Note: the PDK is modified. The flow below ran on ASAP7 with modified .lib files, in which the cells' delays, pin capacitances and power were randomly rescaled. The results are therefore not those of the original ASAP7. The other PDK files (.lef, .gds, wire RC) are unchanged.

File: src/rtl/fifo_gen2.sv
// fifo_gen2: single-clock FIFO with threshold flags, a RUN/PAUSE flow-control FSM and an error flag.
// Define FIFO_STICKY_ERR_EN to make fifo_error sticky until err_clear; otherwise it pulses for one cycle.
module fifo_gen2 #(
  parameter int DATA_SIZE = 12,
  parameter int ADDR_SIZE = 3
) (
  input  logic                 clk,
  input  logic                 reset_L,
  input  logic                 write,
  input  logic [DATA_SIZE-1:0] data_in,
  input  logic                 read,
  input  logic [ADDR_SIZE:0]   th_almost_full,
  input  logic [ADDR_SIZE:0]   th_almost_empty,
  input  logic                 err_clear,
  output logic [DATA_SIZE-1:0] data_out,
  output logic                 data_valid,
  output logic [ADDR_SIZE:0]   count,
  output logic                 fifo_empty,
  output logic                 fifo_full,
  output logic                 almost_empty,
  output logic                 almost_full,
  output logic                 fifo_pause,
  output logic                 fifo_error
);

  localparam int DEPTH    = 1 << ADDR_SIZE;
  localparam int CNT_SIZE = ADDR_SIZE + 1;

  typedef enum logic {
    RUN   = 1'b0,
    PAUSE = 1'b1
  } pause_state_t;

  logic [DATA_SIZE-1:0] mem_reg [DEPTH];

  logic [ADDR_SIZE-1:0] wr_ptr_reg;
  logic [ADDR_SIZE-1:0] wr_ptr_next;
  logic [ADDR_SIZE-1:0] rd_ptr_reg;
  logic [ADDR_SIZE-1:0] rd_ptr_next;
  logic [CNT_SIZE-1:0]  count_reg;
  logic [CNT_SIZE-1:0]  count_next;
  logic [DATA_SIZE-1:0] data_out_reg;
  logic                 data_valid_reg;
  logic                 error_reg;
  logic                 error_next;
  pause_state_t         state_reg;
  pause_state_t         state_next;

  logic empty_flag;
  logic full_flag;
  logic wr_en;
  logic rd_en;
  logic wr_reject;
  logic rd_reject;
  logic rejected;

  // Status flags come straight from the registered count so they never glitch on request inputs.
  assign empty_flag = (count_reg == '0);
  assign full_flag  = (count_reg == CNT_SIZE'(DEPTH));

  // A full FIFO still takes a write when a read frees a slot on the same edge.
  assign wr_en     = write && (!full_flag || read);
  assign rd_en     = read && !empty_flag;
  assign wr_reject = write && full_flag && !read;
  assign rd_reject = read && empty_flag && !write;
  assign rejected  = wr_reject || rd_reject;

  always_comb begin
    wr_ptr_next = wr_ptr_reg;
    rd_ptr_next = rd_ptr_reg;
    count_next  = count_reg;
    if (wr_en) begin
      wr_ptr_next = wr_ptr_reg + ADDR_SIZE'(1);
    end
    if (rd_en) begin
      rd_ptr_next = rd_ptr_reg + ADDR_SIZE'(1);
    end
    case ({wr_en, rd_en})
      2'b10:   count_next = count_reg + CNT_SIZE'(1);
      2'b01:   count_next = count_reg - CNT_SIZE'(1);
      default: count_next = count_reg;
    endcase
  end

  // Pause decisions look ahead at next-state count; the set condition takes priority.
  always_comb begin
    state_next = state_reg;
    if (count_next >= th_almost_full) begin
      state_next = PAUSE;
    end else if (count_next <= th_almost_empty) begin
      state_next = RUN;
    end
  end

`ifdef FIFO_STICKY_ERR_EN
  always_comb begin
    error_next = error_reg;
    if (rejected) begin
      error_next = 1'b1;
    end else if (err_clear) begin
      error_next = 1'b0;
    end
  end
`else
  logic unused_err_clear;
  assign unused_err_clear = err_clear;
  assign error_next       = rejected;
`endif

  // Storage has no reset so it maps onto block RAM; stale words are unreachable after reset.
  always_ff @(posedge clk) begin
    if (reset_L && wr_en) begin
      mem_reg[wr_ptr_reg] <= data_in;
    end
  end

  always_ff @(posedge clk) begin
    if (!reset_L) begin
      wr_ptr_reg     <= '0;
      rd_ptr_reg     <= '0;
      count_reg      <= '0;
      data_out_reg   <= '0;
      data_valid_reg <= 1'b0;
      error_reg      <= 1'b0;
      state_reg      <= RUN;
    end else begin
      wr_ptr_reg     <= wr_ptr_next;
      rd_ptr_reg     <= rd_ptr_next;
      count_reg      <= count_next;
      data_valid_reg <= rd_en;
      error_reg      <= error_next;
      state_reg      <= state_next;
      if (rd_en) begin
        data_out_reg <= mem_reg[rd_ptr_reg];
      end
    end
  end

  assign data_out     = data_out_reg;
  assign data_valid   = data_valid_reg;
  assign count        = count_reg;
  assign fifo_empty   = empty_flag;
  assign fifo_full    = full_flag;
  assign almost_full  = (count_reg >= th_almost_full);
  assign almost_empty = !empty_flag && (count_reg <= th_almost_empty);
  assign fifo_pause   = (state_reg == PAUSE);
  assign fifo_error   = error_reg;

endmodule

File: config.mk
export PLATFORM = asap7
export DESIGN_NAME = fifo_gen2
export DESIGN_NICKNAME = d
export VERILOG_FILES = /design/src/rtl/fifo_gen2.sv
export SDC_FILE = /design/constraint.sdc
export NUM_CORES = 1
export LEC_CHECK = 0
export ABC_CLOCK_PERIOD_IN_PS = 270
export BC_NLDM_LIB_FILES = /design/modified/asap7sc7p5t_AO_RVT_FF_nldm_211120.lib /design/modified/asap7sc7p5t_INVBUF_RVT_FF_nldm_220122.lib /design/modified/asap7sc7p5t_OA_RVT_FF_nldm_211120.lib /design/modified/asap7sc7p5t_SIMPLE_RVT_FF_nldm_211120.lib /design/modified/asap7sc7p5t_SEQ_RVT_FF_nldm_220123.lib
export BUFFER_PORTS_ARGS = -buffer_cell BUFx3_ASAP7_75t_R
export CAP_MARGIN = 25
export CORE_ASPECT_RATIO = 0.75
export CORE_MARGIN = 1
export CORE_UTILIZATION = 45
export CORNER = BC
export DETAILED_ROUTE_END_ITERATION = 12
export GPL_TIMING_DRIVEN = 0
export PLACE_DENSITY = 0.67
export SYNTH_ARGS = -nofsm -noshare
export SYNTH_HDL_FRONTEND = slang
export SYNTH_SLANG_ARGS = --single-unit
File: constraint.sdc
# times in ps, capacitances in fF
create_clock -name clk -period 270 [get_ports clk]
set_input_delay 67.5 -clock clk [delete_from_list [all_inputs] [get_ports clk]]
set_output_delay 67.5 -clock clk [all_outputs]
set_load 2 [all_outputs]
File: asap7_excerpts/config.mk
# Excerpt of asap7/config.mk
# The design's config.mk overrides what is set with ?=.
export DONT_USE_CELLS          = *x1p*_ASAP7* *xp*_ASAP7*
export DONT_USE_CELLS          += SDF* ICG*
export IO_PLACER_H             ?= M4
export IO_PLACER_V             ?= M5
export MIN_ROUTING_LAYER       ?= M2
export MIN_CLK_ROUTING_LAYER   ?= M4
export MAX_ROUTING_LAYER       ?= M7
File: asap7_excerpts/tech.lef
# Excerpt of asap7/lef/asap7_tech_1x_201209.lef
LAYER M2
  TYPE ROUTING ;
  DIRECTION HORIZONTAL ;
  WIDTH 0.018 ;
  PITCH 0.045 0.036 ;
END M2
LAYER M3
  TYPE ROUTING ;
  DIRECTION VERTICAL ;
  PITCH 0.036 ;
  WIDTH 0.018 ;
END M3
LAYER M4
  TYPE ROUTING ;
  DIRECTION HORIZONTAL ;
  PITCH 0.048 ;
  WIDTH 0.024 ;
END M4
LAYER M5
  TYPE ROUTING ;
  DIRECTION VERTICAL ;
  PITCH 0.048 ;
  WIDTH 0.024 ;
END M5
LAYER M6
  TYPE ROUTING ;
  DIRECTION HORIZONTAL ;
  PITCH 0.064 ;
  WIDTH 0.032 ;
END M6
LAYER M7
  TYPE ROUTING ;
  DIRECTION VERTICAL ;
  PITCH 0.064 ;
  WIDTH 0.032 ;
  TYPE ROUTING ;
  DIRECTION VERTICAL ;
END M7
# Excerpt of asap7/lef/asap7sc7p5t_28_R_1x_220121a.lef
SITE asap7sc7p5t
  CLASS CORE ;
  SIZE 0.054 BY 0.270 ;
END asap7sc7p5t
File: asap7_excerpts/setRC.tcl
# Excerpt of asap7/setRC.tcl
# Resistance in kohm and capacitance in fF, per um of wire. Final timing uses extracted values instead.
set_layer_rc -layer M2 -resistance 4.62311E-02 -capacitance 1.84542E-01
set_layer_rc -layer M3 -resistance 3.63251E-02 -capacitance 1.53955E-01
set_layer_rc -layer M4 -resistance 2.03083E-02 -capacitance 1.89434E-01
set_layer_rc -layer M5 -resistance 1.93005E-02 -capacitance 1.71593E-01
set_layer_rc -layer M6 -resistance 1.18619E-02 -capacitance 1.76146E-01
set_layer_rc -layer M7 -resistance 1.25311E-02 -capacitance 1.47030E-01
set_wire_rc -signal -resistance 3.23151E-02 -capacitance 1.73323E-01
set_wire_rc -clock -resistance 5.13971E-02 -capacitance 1.44549E-01
File: asap7_excerpts/modified/cells.lib
/* modified .lib (not the original values) */
/* An excerpt, not the whole library; the values are the modified ones that the flow read. It holds,
   for a selection of cell families, the type with the most total area after synthesis of the first
   run. It also covers part of the worst setup path after layout of the first run. Delay tables are
   given for some arcs of that path, cut to the rows and columns near its slews and loads. Of an
   arc's conditions, only those that set its delay on the path are kept. Further tables are
   examples, with their first few index points only. Units and nominal conditions, the same in each
   file, are given once. Other cells, attributes and tables are omitted. */
/* /design/modified/asap7sc7p5t_AO_RVT_FF_nldm_211120.lib (modified) */
library (asap7sc7p5t_AO_RVT_FF_nldm_211120) {
  delay_model : table_lookup;
  capacitive_load_unit (1,ff);
  leakage_power_unit : "1pW";
  time_unit : "1ps";
  voltage_unit : "1V";
  nom_voltage : 0.77;
  lu_table_template (delay_template_7x7_x1) {
    variable_1 : input_net_transition;
    variable_2 : total_output_net_capacitance;
  }
  power_lut_template (power_template_7x7_x1) {
    variable_1 : input_transition_time;
    variable_2 : total_output_net_capacitance;
  }
  cell (AO21x1_ASAP7_75t_R) {
    area : 0.08748;
    leakage_power () {
      value : 63.1516;
    }
    pin (Y) {
      direction : output;
      function : "(A1 * A2) + (B)";
      internal_power () {
        related_pin : "B";
        when : "(!A1 * !A2)";
        rise_power (power_template_7x7_x1) {
          index_1 ("5, 10");
          index_2 ("0.72, 1.44");
          values ( \
            "0.0784747, 0.0821665", \
            "0.0747067, 0.0777445" \
          );
        }
      }
    }
    pin (A1) {
      direction : input;
      capacitance : 0.582808;
    }
    pin (A2) {
      direction : input;
      capacitance : 0.596123;
    }
    pin (B) {
      direction : input;
      capacitance : 0.596395;
    }
  }
  cell (AO32x1_ASAP7_75t_R) {
    area : 0.11664;
    pin (Y) {
      direction : output;
      function : "(A1 * A2 * A3) + (B1 * B2)";
      timing () {
        related_pin : "B1";
        timing_sense : positive_unate;
        timing_type : combinational;
        when : "(A1 * A2 * !A3 * B2)";
        cell_fall (delay_template_7x7_x1) {
          index_1 ("10, 20");
          index_2 ("0.72, 1.44, 2.88");
          values ( \
            "15.4324, 17.1807, 20.0884", \
            "17.6284, 19.3746, 22.2882" \
          );
        }
      }
    }
    pin (A1) {
      direction : input;
      capacitance : 0.522577;
    }
    pin (A2) {
      direction : input;
      capacitance : 0.441553;
    }
    pin (A3) {
      direction : input;
      capacitance : 0.486401;
    }
    pin (B1) {
      direction : input;
      capacitance : 0.456754;
    }
    pin (B2) {
      direction : input;
      capacitance : 0.416504;
    }
  }
}
/* /design/modified/asap7sc7p5t_INVBUF_RVT_FF_nldm_220122.lib (modified) */
library (asap7sc7p5t_INVBUF_RVT_FF_nldm_211120) {
  lu_table_template (delay_template_7x7_x1) {
    variable_1 : input_net_transition;
    variable_2 : total_output_net_capacitance;
  }
  cell (BUFx2_ASAP7_75t_R) {
    area : 0.0729;
    leakage_power () {
      value : 52.1872;
    }
    pin (Y) {
      direction : output;
      function : "A";
    }
    pin (A) {
      direction : input;
      capacitance : 0.773236;
    }
  }
  cell (BUFx3_ASAP7_75t_R) {
    area : 0.08748;
    pin (Y) {
      direction : output;
      function : "A";
      timing () {
        related_pin : "A";
        timing_sense : positive_unate;
        timing_type : combinational;
        cell_fall (delay_template_7x7_x1) {
          index_1 ("5, 10, 20, 40, 80");
          index_2 ("1.44, 2.88, 5.76, 11.52");
          values ( \
            "6.93992, 7.85785, 9.4062, 12.1409", \
            "7.85984, 8.77846, 10.3229, 13.0587", \
            "9.61789, 10.5343, 12.0817, 14.8248", \
            "12.2304, 13.2203, 14.8363, 17.6333", \
            "15.9131, 16.9851, 18.6931, 21.5558" \
          );
        }
      }
    }
    pin (A) {
      direction : input;
      capacitance : 0.929307;
    }
  }
  cell (INVx1_ASAP7_75t_R) {
    area : 0.04374;
    leakage_power () {
      value : 29.3546;
    }
    pin (Y) {
      direction : output;
      function : "!A";
      timing () {
        related_pin : "A";
        timing_sense : negative_unate;
        timing_type : combinational;
        cell_fall (delay_template_7x7_x1) {
          index_1 ("10, 20, 40");
          index_2 ("1.44, 2.88, 5.76");
          values ( \
            "4.84139, 6.93552, 10.9645", \
            "6.19772, 8.75893, 12.962", \
            "7.94019, 11.4035, 16.6224" \
          );
        }
      }
    }
    pin (A) {
      direction : input;
      capacitance : 0.943528;
    }
  }
}
/* /design/modified/asap7sc7p5t_OA_RVT_FF_nldm_211120.lib (modified) */
library (asap7sc7p5t_OA_RVT_FF_nldm_211120) {
  lu_table_template (delay_template_7x7_x1) {
    variable_1 : input_net_transition;
    variable_2 : total_output_net_capacitance;
  }
  cell (OA211x2_ASAP7_75t_R) {
    area : 0.11664;
    leakage_power () {
      value : 76.909;
    }
    pin (Y) {
      direction : output;
      function : "(A1 * B * C) + (A2 * B * C)";
    }
    pin (A1) {
      direction : input;
      capacitance : 0.730574;
    }
    pin (A2) {
      direction : input;
      capacitance : 0.770066;
    }
    pin (B) {
      direction : input;
      capacitance : 0.589973;
    }
    pin (C) {
      direction : input;
      capacitance : 0.603802;
    }
  }
  cell (OA221x2_ASAP7_75t_R) {
    area : 0.23328;
    pin (Y) {
      direction : output;
      function : "(A1 * B1 * C) + (A1 * B2 * C) + (A2 * B1 * C) + (A2 * B2 * C)";
      timing () {
        related_pin : "C";
        timing_sense : positive_unate;
        timing_type : combinational;
        when : "(A1 * !A2 * B1 * !B2)";
        cell_fall (delay_template_7x7_x1) {
          index_1 ("5, 10");
          index_2 ("1.44, 2.88");
          values ( \
            "12.7947, 14.69", \
            "13.8558, 15.7488" \
          );
        }
      }
    }
    pin (A1) {
      direction : input;
      capacitance : 1.29842;
    }
    pin (A2) {
      direction : input;
      capacitance : 1.38376;
    }
    pin (B1) {
      direction : input;
      capacitance : 1.27268;
    }
    pin (B2) {
      direction : input;
      capacitance : 1.36212;
    }
    pin (C) {
      direction : input;
      capacitance : 1.33056;
    }
  }
}
/* /design/modified/asap7sc7p5t_SIMPLE_RVT_FF_nldm_211120.lib (modified) */
library (asap7sc7p5t_SIMPLE_RVT_FF_nldm_250407) {
  lu_table_template (delay_template_7x7) {
    variable_1 : input_net_transition;
    variable_2 : total_output_net_capacitance;
  }
  power_lut_template (power_template_7x7) {
    variable_1 : input_transition_time;
    variable_2 : total_output_net_capacitance;
  }
  cell (AND3x1_ASAP7_75t_R) {
    area : 0.08748;
    cell_leakage_power : 45.7824;
    leakage_power () {
      value : 45.7824;
    }
    pin (Y) {
      direction : output;
      function : "(A * B * C)";
    }
    pin (A) {
      direction : input;
      capacitance : 0.653322;
    }
    pin (B) {
      direction : input;
      capacitance : 0.612447;
    }
    pin (C) {
      direction : input;
      capacitance : 0.645417;
    }
  }
  cell (AND3x4_ASAP7_75t_R) {
    area : 0.20412;
    pin (Y) {
      direction : output;
      function : "(A * B * C)";
      timing () {
        related_pin : "B";
        timing_sense : positive_unate;
        timing_type : combinational;
        cell_rise (delay_template_7x7) {
          index_1 ("20, 40");
          index_2 ("2.88, 5.76, 11.52");
          values ( \
            "22.0974, 24.8627, 29.4675", \
            "25.1532, 27.9746, 32.6627" \
          );
        }
      }
    }
    pin (A) {
      direction : input;
      capacitance : 1.08526;
    }
    pin (B) {
      direction : input;
      capacitance : 1.04071;
    }
    pin (C) {
      direction : input;
      capacitance : 1.07619;
    }
  }
  cell (FAx1_ASAP7_75t_R) {
    area : 0.20412;
    pin (CON) {
      direction : output;
      function : "(!A * !B) + (!A * !CI) + (!B * !CI)";
      timing () {
        related_pin : "A";
        timing_sense : negative_unate;
        timing_type : combinational;
        when : "(B * !CI)";
        cell_rise (delay_template_7x7) {
          index_1 ("10, 20, 40");
          index_2 ("0.72, 1.44");
          values ( \
            "14.6304, 18.2334", \
            "16.9839, 20.5867", \
            "20.5569, 24.6936" \
          );
        }
      }
    }
    pin (SN) {
      direction : output;
      function : "(A * B * !CI) + (A * !B * CI) + (!A * B * CI) + (!A * !B * !CI)";
    }
    pin (A) {
      direction : input;
      capacitance : 1.85938;
    }
    pin (B) {
      direction : input;
      capacitance : 2.0402;
    }
    pin (CI) {
      direction : input;
      capacitance : 1.50267;
    }
  }
  cell (MAJx2_ASAP7_75t_R) {
    area : 0.13122;
    cell_leakage_power : 55.6009;
    leakage_power () {
      value : 55.6009;
    }
    pin (Y) {
      direction : output;
      function : "(A * B) + (A * C) + (B * C)";
    }
    pin (A) {
      direction : input;
      capacitance : 0.600681;
    }
    pin (B) {
      direction : input;
      capacitance : 1.13814;
    }
    pin (C) {
      direction : input;
      capacitance : 0.980125;
    }
  }
  cell (NAND2x1_ASAP7_75t_R) {
    area : 0.08748;
    cell_leakage_power : 65.7205;
    leakage_power () {
      value : 65.7205;
    }
    pin (Y) {
      direction : output;
      function : "(!A) + (!B)";
    }
    pin (A) {
      direction : input;
      capacitance : 1.07898;
    }
    pin (B) {
      direction : input;
      capacitance : 1.08055;
    }
  }
  cell (NAND2x2_ASAP7_75t_R) {
    area : 0.1458;
    pin (Y) {
      direction : output;
      function : "(!A) + (!B)";
      timing () {
        related_pin : "A";
        timing_sense : negative_unate;
        timing_type : combinational;
        cell_fall (delay_template_7x7) {
          index_1 ("10, 20");
          index_2 ("1.44, 2.88, 5.76");
          values ( \
            "4.91874, 6.19948, 8.48175", \
            "5.74182, 7.22054, 9.81958" \
          );
        }
      }
    }
    pin (A) {
      direction : input;
      capacitance : 2.09909;
    }
    pin (B) {
      direction : input;
      capacitance : 2.22176;
    }
  }
  cell (NOR2x1_ASAP7_75t_R) {
    area : 0.08748;
    cell_leakage_power : 23.8539;
    leakage_power () {
      value : 23.8539;
    }
    pin (Y) {
      direction : output;
      function : "(!A * !B)";
      timing () {
        related_pin : "A";
        timing_sense : negative_unate;
        timing_type : combinational;
        cell_rise (delay_template_7x7) {
          index_1 ("5, 10, 20");
          index_2 ("0.72, 1.44, 2.88");
          values ( \
            "5.69748, 7.28375, 10.3863", \
            "6.72087, 8.35777, 11.4758", \
            "8.03932, 9.99096, 13.4556" \
          );
        }
      }
      internal_power () {
        related_pin : "B";
        rise_power (power_template_7x7) {
          index_1 ("5, 10, 20");
          index_2 ("0.72, 1.44, 2.88");
          values ( \
            "0.454566, 0.465071, 0.47352", \
            "0.442886, 0.451598, 0.463079", \
            "0.440822, 0.445243, 0.452565" \
          );
        }
      }
    }
    pin (A) {
      direction : input;
      capacitance : 1.31822;
    }
    pin (B) {
      direction : input;
      capacitance : 1.33607;
    }
  }
  cell (OR3x1_ASAP7_75t_R) {
    area : 0.08748;
    cell_leakage_power : 63.3418;
    leakage_power () {
      value : 63.3418;
    }
    pin (Y) {
      direction : output;
      function : "(A) + (B) + (C)";
      timing () {
        related_pin : "A";
        timing_sense : positive_unate;
        timing_type : combinational;
        cell_rise (delay_template_7x7) {
          index_1 ("5, 10, 20");
          index_2 ("0.72, 1.44");
          values ( \
            "9.3864, 11.3421", \
            "10.7087, 12.6669", \
            "12.5148, 14.5012" \
          );
        }
      }
    }
    pin (A) {
      direction : input;
      capacitance : 0.679843;
    }
    pin (B) {
      direction : input;
      capacitance : 0.637714;
    }
    pin (C) {
      direction : input;
      capacitance : 0.672119;
    }
  }
  cell (XNOR2x2_ASAP7_75t_R) {
    area : 0.16038;
    cell_leakage_power : 120.405;
    leakage_power () {
      value : 120.405;
    }
    pin (Y) {
      direction : output;
      function : "(A * B) + (!A * !B)";
      timing () {
        related_pin : "A";
        timing_sense : non_unate;
        timing_type : combinational;
        cell_rise (delay_template_7x7) {
          index_1 ("5, 10");
          index_2 ("1.44, 2.88, 5.76");
          values ( \
            "15.1368, 16.792, 19.7637", \
            "15.9802, 17.6394, 20.608" \
          );
        }
      }
    }
    pin (A) {
      direction : input;
      capacitance : 1.11471;
    }
    pin (B) {
      direction : input;
      capacitance : 1.04477;
    }
  }
}
/* /design/modified/asap7sc7p5t_SEQ_RVT_FF_nldm_220123.lib (modified) */
library (asap7sc7p5t_SEQ_RVT_FF_nldm_220123) {
  lu_table_template (delay_template_7x7) {
    variable_1 : input_net_transition;
    variable_2 : total_output_net_capacitance;
  }
  power_lut_template (passive_power_template_7x1) {
    variable_1 : input_transition_time;
  }
  cell (DFFHQNx1_ASAP7_75t_R) {
    area : 0.2916;
    leakage_power () {
      value : 85.8979;
    }
    pin (QN) {
      direction : output;
      function : "IQN";
    }
    pin (CLK) {
      direction : input;
      capacitance : 0.480249;
      internal_power () {
        when : "(!D * !QN)";
        fall_power (passive_power_template_7x1) {
          index_1 ("5, 10, 20");
          values ( \
            "0.839429, 0.832653, 0.826622" \
          );
        }
      }
    }
    pin (D) {
      direction : input;
      capacitance : 0.571642;
    }
    ff (IQN,IQNN) {
      clocked_on : "CLK";
      next_state : "!D";
    }
  }
  cell (DFFHQNx2_ASAP7_75t_R) {
    area : 0.30618;
    pin (QN) {
      direction : output;
      function : "IQN";
      timing () {
        related_pin : "CLK";
        timing_sense : non_unate;
        timing_type : rising_edge;
        cell_rise (delay_template_7x7) {
          index_1 ("5, 10");
          index_2 ("2.88, 5.76");
          values ( \
            "41.93, 47.8877", \
            "43.4476, 49.4271" \
          );
        }
      }
    }
    pin (CLK) {
      direction : input;
      capacitance : 0.480202;
    }
    pin (D) {
      direction : input;
      capacitance : 0.571829;
    }
    ff (IQN,IQNN) {
      clocked_on : "CLK";
      next_state : "!D";
    }
  }
}
# results with the modified .lib
# Yosys cells after proc, flatten, opt, wreduce, memory -nomap -nowiden
# Memories as Yosys holds them, arrays and structs flattened. A register that Yosys moved wholly into a read port is not among the register bits.
# Index checks and enable logic that the tools add are counted.
# word_totals
register_bits	13
wordCells	40
mem_count	1
ramBits	96
inputBits	25
# memory_table
memory	depth	word_bits	rd	rd_ports_with_merged_regs	wr	line	rtl
mem_reg	8	12	1	1	1	34	logic [DATA_SIZE-1:0] mem_reg [DEPTH];
# classes
order_cmp	4
addsub	4
eq_ne	3
n_reduce_logical	17
mux	5
# op_table
operator	count
>= comparator 4 bit	2
less-or-equal comparator 4 bit	2
logical AND 1 bit	8
one-hot mux 4 bit (2 select lines)	1
adder 3 x 1 -> 3 bit (second input constant)	2
logical NOT 1 bit	5
adder 4 x 1 -> 4 bit (second input constant)	1
equality test 4 bit (second input constant)	1
logical NOT 4 bit	1
2-to-1 mux 1 bit	4
subtractor 4 x 1 -> 4 bit (second input constant)	1
equality test 2 x 1 -> 1 bit (second input constant)	1
equality test 2 bit (second input constant)	1
logical OR 1 bit	2
nonzero test 2 bit	1

# Depth between registers and ports, before layout
# Gate-level depths: netlist of the first run.
# depth
word_depth	9
depth_mapped	13
mapped_depth_nobuf	12

# Worst setup path after synthesis of the first run
# No wires, ideal clock.
# synth_timing
path_type	reg2reg
start	register count_reg[2], in the netlist count[2]
end	register state_reg, in the netlist fifo_pause
setup_time_ps	14.6
path_stages_with_launch	13
synth_period_minus_slack_ps	295.7
path_slack_ps	-25.7
t_arrival_ps	281.1
path_cell_list	DFFHQNx1 AND3x1 NAND2x1 BUFx2 AND3x1 FAx1 INVx1 FAx1 OA221x2 AO21x1 AO32x1 OAI22x1 AO32x1
# synth_between
elab_chain_len	8
word_cells_on_any_way	16
classes_between	2 x add/sub; 2 x order compare; 3 x eq/ne; 2 x mux; 7 x reduce/logical
# synth_rtl
element	line	rtl
start, declared	40	logic [CNT_SIZE-1:0] count_reg;
start signal, assigned	129	count_reg <= count_next;
equality test 4 bit	59	assign full_flag = (count_reg == CNT_SIZE'(DEPTH));
logical NOT 1 bit	62	assign wr_en = write && (!full_flag || read);
logical OR 1 bit	62	
logical AND 1 bit	62	
equality test 2 x 1 -> 1 bit / equality test 2 bit (equally long branches)	78	case ({wr_en, rd_en})
one-hot mux 4 bit (2 select lines) (*)	78	
>= comparator 4 bit / less-or-equal comparator 4 bit (equally long branches)	88, 90	
2-to-1 mux 1 bit / nonzero test 2 bit (equally long branches)	--	
end signal, assigned	132	state_reg <= state_next;
end, declared	46	pause_state_t state_reg;
# Mark *: on every way between the ends. The rest lies on a longest branch, timed or not.
# A chain may end at the register's enable or synchronous reset.

# Worst setup path after layout of the first run
# layout_timing
start	register count_reg[1], in the netlist count[1]
end	register state_reg, in the netlist fifo_pause
# The elaborated chain is that of the path after synthesis.

# Cells and area after synthesis of the first run, for the excerpt's cell types
# synth_cells_by_type
cell	count	total_area_um2
DFFHQNx1	121	35.284
NOR2x1	101	8.835
AO21x1	99	8.661
OA211x2	49	5.715
NAND2x1	52	4.549
INVx1	82	3.587
BUFx2	33	2.406
OR3x1	26	2.274
AND3x1	25	2.187
OA221x2	4	0.933
XNOR2x2	5	0.802
MAJx2	6	0.787
BUFx3	8	0.700
FAx1	2	0.408
AO32x1	3	0.350
other types (22)	72	8.733
all cells	688	86.212

# Worst setup path after layout of the first run, arc by arc
# With extracted wires. A load is pins plus wire; the timer also models wire resistance, so a delay can differ from the table's value at that load.
# layout_launch
path_type	reg2reg
launch_clk_at_ps	37.3
# layout_path_arcs
cell	arc	edge_in_out	input_wire_delay_ps	in_slew_ps	output_load_fF	arc_delay_ps	out_arrival_ps
DFFHQNx2	CLK->QN	rise->rise	0.0	6.4	3.25	43.0	80.3
AND3x4	B->Y	rise->rise	0.5	20.9	4.91	23.8	104.6
NAND2x2	A->Y	rise->fall	0.8	13.7	5.39	8.5	113.9
BUFx3	A->Y	fall->fall	0.2	13.1	7.84	11.3	125.4
AND3x4	A->Y	fall->fall	0.5	10.3	4.06	18.4	144.3
FAx1	A->CON	fall->rise	0.4	10.1	1.06	16.4	161.0
INVx1	A->Y	rise->fall	0.1	27.0	2.07	8.0	169.1
FAx1	B->CON	fall->rise	0.1	10.3	2.62	25.0	194.3
FAx1	CON->SN	rise->fall	0.0	41.9	1.06	15.1	209.3
BUFx3	A->Y	fall->fall	0.1	24.0	3.28	11.1	220.5
OA221x2	C->Y	fall->fall	0.5	5.8	0.73	12.0	233.0
AO21x2	B->Y	fall->fall	0.1	5.9	5.28	16.8	249.9
AO32x1	B1->Y	fall->fall	0.3	13.4	1.60	18.2	268.4
OAI22x1	B1->Y	fall->rise	0.1	9.4	0.66	7.2	275.7
AO32x1	B2->Y	rise->rise	0.1	9.8	0.93	13.0	288.8
# layout_capture
t_arrival_ps	288.9
required_time_ps	297.4
path_slack_ps	8.5

# results with the modified .lib
==> impl_results.md, run 1 <==
* Outcome: completed
* Via-per-instance ratio at 7.27
* Setup TNS at 0 ps
* Maximum clock path buffer count at 2
* Commonest non-fill, non-tap cells in the layout: 118 x DFFHQNx1, 101 x NOR2x1, 98 x AO21x1
* Die width at 18.0 um
* Clock Sinks at 121
* Final Hold Fails at 0
* Worst path required time at 297 ps
* Power Total at about 0.0033 W
* Core Util, Final at 52.0%
* Residual overflow from global routing at 0
* Routed M2 length at roughly 870 um
* Final Cycle Share at 96.8%
* Multi-input logic area at 43.2 um^2
* Initial DRC Count at 192
* DR WL M3 at ~800 um
* Reg2reg start: count[1]
* Critical Path Sink Type: flop
* Hold buffer count at cts at 0
* Die ar. at 252 um^2
* Commonest non-fill, non-tap cell in the layout: DFFHQNx1
* Final instance area at between 90 and 100 um^2
* Vias in the first global route at 5466
* I/O pins at between 40 and 50
* Clock-pin slew on the worst setup and hold paths at 7 ps
* Final Worst Setup Slack at 8.54 ps
* Arr. time, crit path at between 200 and 300 ps
* Clock Latency Late Sink at 39 ps
* Pre-CTS WS at -25.9 ps
* Worst Hold Launch: data_in[5]
* Worst-Margin Slew at 62.1 ps
* Die Height at roughly 14 um
* # fillers at about 960
* Avg WL per Cell at 2.27 um
* Maximum vdd ir drop at 11.5 mV
* P per Cell Area at 33800 mW/mm^2
* Final Skew at 3.39 ps
* Core Footprint at approximately 190 um^2
* Most used DFF post-synth: DFFHQNx1
* Max cap viols at 0
* Setup Crit Path Kind: reg2reg
* First-pass DRT Iterations at 3
* Post-synthesis cell type count at 37
* CTS root buffer: BUFx4
* Detail Placement HPWL at approximately 1500 um
* CP startpoint: count[1]
* Synth-to-Final Area Change at 14.1%
* GPL Wtd Cong at 0.602
* Largest net degree at the start of global routing at 17
* LEAKAGE at 42.4 nW
* Relative slew slack at around four fifths
* Fmax at 3820 MHz
* N_diodes at 0
* Initial Util at 45.6%
* Final setup fails at 0
* Worst-path fanout max at 10
* Tmin final at 261 ps
* RSZ-0062 raised after global routing: no
* CTS tree: built
* PortBufs at 46
* Synth Warn # at 1
* Total routed wirelength at between 1500 and 2000 um
* Critical Path Start Type: flop
* Cells after synthesis at between 600 and 700
* Total CTS buffers at 17
* Synth Register Bits at ~120
* Mapped Area at 86.2 um^2
* Routed Antenna Nets at 0
* Max reg flops at 96
* M4 WL at 240 um
* Worst hold path type: in2reg
* H-tree lvl count at 4
* First-pass GRT wire length at 2950 um
* Layout Nets at between 700 and 800
* Total track usage at a little under a tenth
* Top Layer Used: M5
* Post-synthesis net count at 715
* Sequential share of the synthesized area at 40.9%
* Post-synthesis async set-or-reset flop share at 0%
* Placed Area at 93.2 um^2
* Row Count at 44
* Fraction of layout cells with a size suffix above 1 at approximately a third
* Syn_area_per_cell at 0.125 um^2
* FF+latch area at 35.3 um^2
* Pins Over Slew Limit at 0
* Via count at 6248
* DRC at 0
[final cells by class]
cell class | count | share of cell area, %
Sequential cell | 121 | 35.9
Clock inverter | 9 | 0.534
Multi-Input combinational cell | 437 | 43.9
Buffer | 48 | 4.54
Timing Repair Buffer | 51 | 4.54
Inverter | 82 | 3.65
Clock buffer | 23 | 4.30
Tap cell | 88 | 2.61
[cells by family after synthesis]
family | Yosys count | share of synthesized area, %
AND/OR/NAND/NOR | 228 | 23.7
AO/OA/AOI/OAI | 194 | 23.3
buffers and inverters | 130 | 9.32
flip-flops | 121 | 40.9
adder cells (fa/ha/maj) | 8 | 1.39
XOR/XNOR | 7 | 1.30
[Yosys cell counts, types with 4 or more instances]
cell,n,area (um^2)
OA21x2,4,0.408
NOR2x1,101,8.84
OR3x1,26,2.27
BUFx3,8,0.700
AND2x2,12,1.05
OA221x2,4,0.933
XNOR2x2,5,0.802
OA211x2,49,5.72
INVx1,82,3.59
NAND2x1,52,4.55
AND3x1,25,2.19
AO21x1,99,8.66
MAJx2,6,0.787
BUFx2,33,2.41
DFFHQNx1,121,35.3
AO21x2,24,2.45
[repair_timing]
action | 4_1_cts | 5_1_grt
endpoints found under the setup margin | 1 | 0
setup buffers | 5 | 0
resized for setup | 0 | 0
[path summary, 6_finish.rpt]
path,slack [ps],endpoint,cells past startpoint
worst max-delay path,9,fifo_pause,13
worst min-delay path,37,mem_reg[3][5],2
worst max register to register,9,fifo_pause,13
worst min register to register,40,mem_reg[5][8],2
[report_power, final]
part / switching (W) / internal (W)
Combinational: 0.000710 / 0.000595
Sequential: 0.000179 / 0.00124
Clock: 0.000306 / 0.000301
Total: 0.00119 / 0.00213
[critical path, stage by stage, from the launching register on]
cell and delay (ps):
DFFHQNx2 43, AND3x4 24, NAND2x2 9, BUFx3 11
AND3x4 18, FAx1 16, INVx1 8, FAx1 40
BUFx3 11, OA221x2 12, AO21x2 17, AO32x1 18
OAI22x1 7, AO32x1 13
[stage by stage]
step                hold WS [ps]  cells
finish                      37.2    859
global route                36.5    859
CTS                         35.6    859
detailed placement          40.2    822
global placement            39.4    822
floorplan                   38.3    688
[layer usage]
layer / vias to the layer above / track usage [%]
M1: 2416 / -
M2: 3361 / 26.0
M3: 422 / 15.7
M4: 49 / 2.42
M5: 0 / 2.66
M6: 0 / 0
M7: - / 0
Note: power is estimated with default switching activity, not from simulation.
==> inputs of run 2 (changes only) <==
Settings changed: MAX_ROUTING_LAYER set to M5.
# results with the modified .lib
==> impl_results.md, run 2 (same netlist as run 1, synthesis figures left out) <==
* Post_cts resized at 0 (unchanged)
* Pins Over Slew Limit at 0 (unchanged)
* Initial DRC Count at 171 (was 192)
* Clock Latency Late Sink at 38 ps (was 39 ps)
* Detail Placement HPWL at 1460 um (unchanged)
* Final Worst Setup Slack at 8.49 ps (was 8.54 ps)
* H-tree lvl count at 4 (unchanged)
* Total CTS buffers at 17 (unchanged)
* Maximum vdd ir drop at 11.5 mV (about the same)
* Synth-to-Final Area Change at 14.1% (unchanged)
* DR WL M3 at 796 um (was 797 um)
* Vias in the first global route at 5450 (was 5466)
* Relative slew slack at 80.8% (was 80.6%)
* First-pass DRT Iterations at 4 (was 3)
* Max cap viols at 0 (unchanged)
* Routed M2 length at 894 um (was 872 um)
* Placed Cells at 822 (unchanged)
* Initial Util at 45.6% (unchanged)
* Pre-CTS WS at -26.0 ps (was -25.9 ps)
* Die ar. at 252 um^2 (unchanged)
* Outcome: completed (unchanged)
* Worst hold path type: in2reg (unchanged)
* Residual overflow from global routing at 0 (unchanged)
* Layout Nets at 785 (unchanged)
* M4 WL at 212 um (was 240 um)
* Via-per-instance ratio at 7.25 (was 7.27)
* CTS tree: built (unchanged)
* DRC at 0 (unchanged)
* Core Util, Final at 52.0% (unchanged)
* Critical Path Sink Type: flop (unchanged)
* Fraction of layout cells with a size suffix above 1 at 32.7% (unchanged)
* Tmin final at 262 ps (was 261 ps)
* GPL Wtd Cong at 0.670 (was 0.602)
* Total track usage at 12.3% (was 9.50%)
* Layout Cells excl Fill at 859 (unchanged)
* Largest net degree at the start of global routing at 17 (unchanged)
* Final Cycle Share at 96.9% (was 96.8%)
* Maximum clock path buffer count at 2 (unchanged)
* Setup TNS at 0 ps (unchanged)
* Die Height at 14.0 um (unchanged)
* CTS root buffer: BUFx4 (unchanged)
* Worst-Margin Slew at 61.4 ps (was 62.1 ps)
* Clock Sinks at 121 (unchanged)
* Worst path required time at 297 ps (about the same)
* # Post-CTS Setup Buffers at 5 (unchanged)
* First-pass GRT wire length at 2950 um (about the same)
* LEAKAGE at 42.4 nW (unchanged)
* Critical Path Start Type: flop (unchanged)
* I/O pins at 48 (unchanged)
* Commonest non-fill, non-tap cell in the layout: DFFHQNx1 (unchanged)
* Placed Area at 93.2 um^2 (unchanged)
* Core Footprint at 189 um^2 (unchanged)
* Setup Crit Path Kind: reg2reg (unchanged)
* Avg WL per Cell at 2.27 um (about the same)
* Max reg flops at 96 (unchanged)
* Die width at 18.0 um (unchanged)
* Via count at 6224 (was 6248)
* Final setup fails at 0 (unchanged)
* PortBufs at 46 (unchanged)
* Arr. time, crit path at 289 ps (about the same)
* Fmax at 3820 MHz (about the same)
* P per Cell Area at 33800 mW/mm^2 (about the same)
* RSZ-0062 raised after global routing: no (unchanged)
* Routed Antenna Nets at 0 (unchanged)
* Row Count at 44 (unchanged)
* Worst-path fanout max at 10 (unchanged)
* Final Skew at 2.76 ps (was 3.39 ps)
* Total routed wirelength at 1950 um (about the same)
* Top Layer Used: M5 (unchanged)
* Commonest non-fill, non-tap cells in the layout: 118 x DFFHQNx1, 101 x NOR2x1, 98 x AO21x1 (unchanged)
* Clock-pin slew on the worst setup and hold paths at 7 ps (about the same)
* N_diodes at 0 (unchanged)
* Final instance area at 98.4 um^2 (unchanged)
* Hold buffer count at cts at 0 (unchanged)
* Final Hold Fails at 0 (unchanged)
-- run 2: worst paths after layout --
check / startpoint / to / slack (ps) / cells after the start
setup / recovery: count[1] / fifo_pause / 8 / 13
hold / removal: data_in[4] / mem_reg[3][4] / 38 / 2
setup reg to reg: count[1] / fifo_pause / 8 / 13
hold reg to reg: mem_reg[5][8] / mem_reg[5][8] / 40 / 2
-- run 2: cell type report --
type / count / area (um^2)
flip-flops and latches: 121 / 35.3
repair buffers: 51 / 4.46
multi-input cells: 437 / 43.2
clock inverters: 9 / 0.525
fillers: 957 / 90.9
well taps: 88 / 2.57
inverters: 82 / 3.59
clock buffers: 23 / 4.23
plain buffers: 48 / 4.46
-- run 2: critical path, cell delays in order, from the launching register on --
cell      delay, ps
DFFHQNx2         43
AND3x4           24
NAND2x2           8
BUFx3            11
AND3x4           18
FAx1             16
INVx1             8
FAx1             40
BUFx3            11
OA221x2          12
AO21x2           17
AO32x1           18
OAI22x1           7
AO32x1           13
-- run 2: power breakdown --
part / leakage, nW / switching [W] / internal, W / total (W)
combinational: 29.8 / 0.000711 / 0.000595 / 0.00131
clock: 2.62 / 0.000305 / 0.000301 / 0.000606
sequential: 10.0 / 0.000179 / 0.00124 / 0.00142
-- run 2: through the flow --
step / power [W] / hold slack [ps]
after floorplan: 0.00248 / 38.3
after global placement: 0.00269 / 39.4
after detailed placement: 0.00270 / 40.2
after CTS: 0.00333 / 35.6
after global routing: 0.00342 / 36.9
final: 0.00333 / 38.4
-- run 2: layer usage --
metal,vias up,track usage (%)
M1,2416,-
M2,3387,25.8
M3,370,15.5
M4,51,2.70
M5,0,2.88
M6,0,-
M7,-,-
==> inputs of run 3 (changes only) <==
Settings changed: CELL_PAD_IN_SITES_DETAIL_PLACEMENT set to 1, CELL_PAD_IN_SITES_GLOBAL_PLACEMENT set to 2, CORE_UTILIZATION 45 to 36, PLACE_DENSITY 0.67 to unset, PLACE_DENSITY_LB_ADDON set to 0.1.
# results with the modified .lib
==> impl_results.md, run 3 (same netlist as run 1, synthesis figures left out) <==
* Outcome: completed (unchanged)
* Pins Over Slew Limit at 0 (unchanged)
* Final Cycle Share at 98.0% (was 96.9%)
* CTS root buffer: BUFx4 (unchanged)
* GPL Wtd Cong at 0.607 (was 0.670)
* First-pass DRT Iterations at 3 (was 4)
* Worst path slowest cell: DFFHQNx2 (unchanged)
* Synth-to-Final Area Change at 14.0% (was 14.1%)
* Critical Path Sink Type: flop (unchanged)
* Clock Latency Late Sink at 38 ps (about the same)
* Final setup fails at 0 (unchanged)
* Clock share of power at 17.1% (was 18.2%)
* Final Worst Setup Slack at 5.52 ps (was 8.49 ps)
* Max cap viols at 0 (unchanged)
* Layout Nets at 785 (unchanged)
* Row Count at 49 (was 44)
* Largest stage delay on the critical path at 41 ps (was 43 ps)
* I/O pins at 48 (unchanged)
* Fraction of layout cells with a size suffix above 1 at 32.3% (was 32.7%)
* DR WL M3 at 979 um (was 796 um)
* Setup Crit Path Kind: reg2reg (unchanged)
* N_diodes at 0 (unchanged)
* Reg-to-reg endpoint: fifo_pause (unchanged)
* PortBufs at 46 (unchanged)
* Via-per-instance ratio at 7.20 (was 7.25)
* Initial DRC Count at 102 (was 171)
* Worst hold path type: in2reg (unchanged)
* WHS at 39.1 ps (was 38.4 ps)
* Via count at 6246 (was 6224)
* Die width at 19.9 um (was 18.0 um)
* Total track usage at 11.7% (was 12.3%)
* Worst-path fanout max at 10 (unchanged)
* Clock-pin slew on the worst setup and hold paths at 6 ps (was 7 ps)
* Die Height at 15.4 um (was 14.0 um)
* CTS tree: built (unchanged)
* M4 WL at 107 um (was 212 um)
* Largest net degree at the start of global routing at 17 (unchanged)
* Die ar. at 306 um^2 (was 252 um^2)
* Final instance area at 98.3 um^2 (was 98.4 um^2)
* Hold buffer count at cts at 0 (unchanged)
* Reg2reg start: count[0] (was count[1])
* Maximum vdd ir drop at 5.72 mV (was 11.5 mV)
* Vias in the first global route at 5771 (was 5450)
* RSZ-0062 raised after global routing: no (unchanged)
* Placed Cells at 832 (was 822)
* H-tree lvl count at 4 (unchanged)
* Sink of the worst hold path: mem_reg[1][7] (was mem_reg[3][4])
* CP delay by family, top: compound AO/OA/AOI/OAI gates (unchanged)
* Worst-Margin Slew at 58.2 ps (was 61.4 ps)
* Worst Reg-to-Reg Cells at 13 (unchanged)
* Core Footprint at 236 um^2 (was 189 um^2)
* Initial Util at 36.6% (was 45.6%)
* Maximum clock path buffer count at 2 (unchanged)
* Commonest non-fill, non-tap cell in the layout: DFFHQNx1 (unchanged)
* Final Skew at 3.36 ps (was 2.76 ps)
* First-pass GRT wire length at 3340 um (was 2950 um)
* Psw at 0.00122 W (was 0.00120 W)
* Avg WL per Cell at 2.60 um (was 2.27 um)
* Relative slew slack at 81.8% (was 80.8%)
* Net Sw Frac at 36.5% (was 35.9%)
* Layout Cells excl Fill at 868 (was 859)
* # fillers at 1482 (was 957)
* Fmax at 3780 MHz (was 3820 MHz)
* Detail Placement HPWL at 1680 um (was 1460 um)
* Worst Hold Launch: data_in[7] (was data_in[4])
* Tmin final at 264 ps (was 262 ps)
* WHS Path Cells at 2 (unchanged)
* Flop pwr share at 42.5% (about the same)
* Logic pwr share at 40.3% (was 39.2%)
* Int Pwr at 0.00211 W (was 0.00213 W)
* Critical Path Start Type: flop (unchanged)
* Routed Antenna Nets at 0 (unchanged)
* Residual overflow from global routing at 0 (unchanged)
* Total CTS buffers at 17 (unchanged)
* DRC at 0 (unchanged)
* Routed M2 length at 1120 um (was 894 um)
* Arr. time, crit path at 291 ps (was 289 ps)
* Max reg flops at 96 (unchanged)
* Total routed wirelength at 2260 um (was 1950 um)
* Placed Area at 93.5 um^2 (was 93.2 um^2)
* P per Cell Area at 33800 mW/mm^2 (about the same)
* Bufs and invs on worst path at 3 (unchanged)
* Setup TNS at 0 ps (unchanged)
* Reg-to-reg slack, setup at 6 ps (was 8 ps)
* Worst path required time at 297 ps (about the same)
* CP Depth at 13 (unchanged)
* Clock Sinks at 121 (unchanged)
* Commonest non-fill, non-tap cells in the layout: 118 x DFFHQNx1, 101 x NOR2x1, 98 x AO21x1 (unchanged)
* CP Cell Sequence: AND3x4 > NAND2x2 > BUFx3 > AND3x4 > FAx1 > INVx1 > FAx1 > BUFx3 > OA221x2 > AO21x2 > AO32x1 > OAI22x1 > AO32x1 (unchanged)
* Final Hold Fails at 0 (unchanged)
* LEAKAGE at 42.2 nW (was 42.4 nW)
* Pre-CTS WS at -30.1 ps (was -26.0 ps)
## run 3: what timing repair did
item | in CTS | in global routing
endpoints found under the setup margin | 1 | 1
pin swaps | 1 | 1
gates resized for setup | 0 | 0
setup buffers | 4 | 1
hold endpoints to repair | 0 | 0
## run 3: area by class of cell
cell class | instances | area (um^2) | area share, %
clock buffers | 23 | 3.98 | 4.05
plain buffers | 48 | 4.46 | 4.54
repair buffers | 51 | 4.46 | 4.54
multi-input cells | 437 | 43.2 | 43.9
clock inverters | 8 | 0.423 | 0.430
flip-flops and latches | 121 | 35.3 | 35.9
inverters | 82 | 3.59 | 3.65
well taps | 98 | 2.86 | 2.91
## run 3: power groups by stage
stage          Combinational, W  Sequential (W)  Clock, W
2_1_floorplan           0.00105         0.00143         0
3_3_place_gp            0.00129         0.00145         0
3_5_place_dp            0.00130         0.00145         0
4_1_cts                 0.00134         0.00142  0.000575
5_1_grt                 0.00140         0.00143  0.000598
6_report                0.00134         0.00141  0.000569
## run 3: routing by layer
layer	up-vias	share of wire, %	track usage [%]
M1	2415	-	-
M4	54	4.7	2.24
M7	-	0	-
M2	3558	50	24.2
M6	0	0	-
M3	219	43	15.8
M5	0	2.1	2.11
## run 3: worst max-delay path by stage
stage / from / slack (ps) / endpoint
floorplan: count[0] / -8 / fifo_pause
global placement: count[0] / -27 / fifo_pause
detailed placement: count[1] / -30 / fifo_pause
CTS: count[0] / 4 / fifo_pause
global route: count[1] / 0.2 / fifo_pause
finish: count[0] / 6 / fifo_pause
## run 3: metrics by stage
stage | total power (W) | utilization (%)
3_3_place_gp | 0.00274 | 39.6
4_1_cts | 0.00333 | 41.7
2_1_floorplan | 0.00248 | -
5_1_grt | 0.00343 | 41.7
3_5_place_dp | 0.00275 | 39.6
6_report | 0.00333 | 41.7
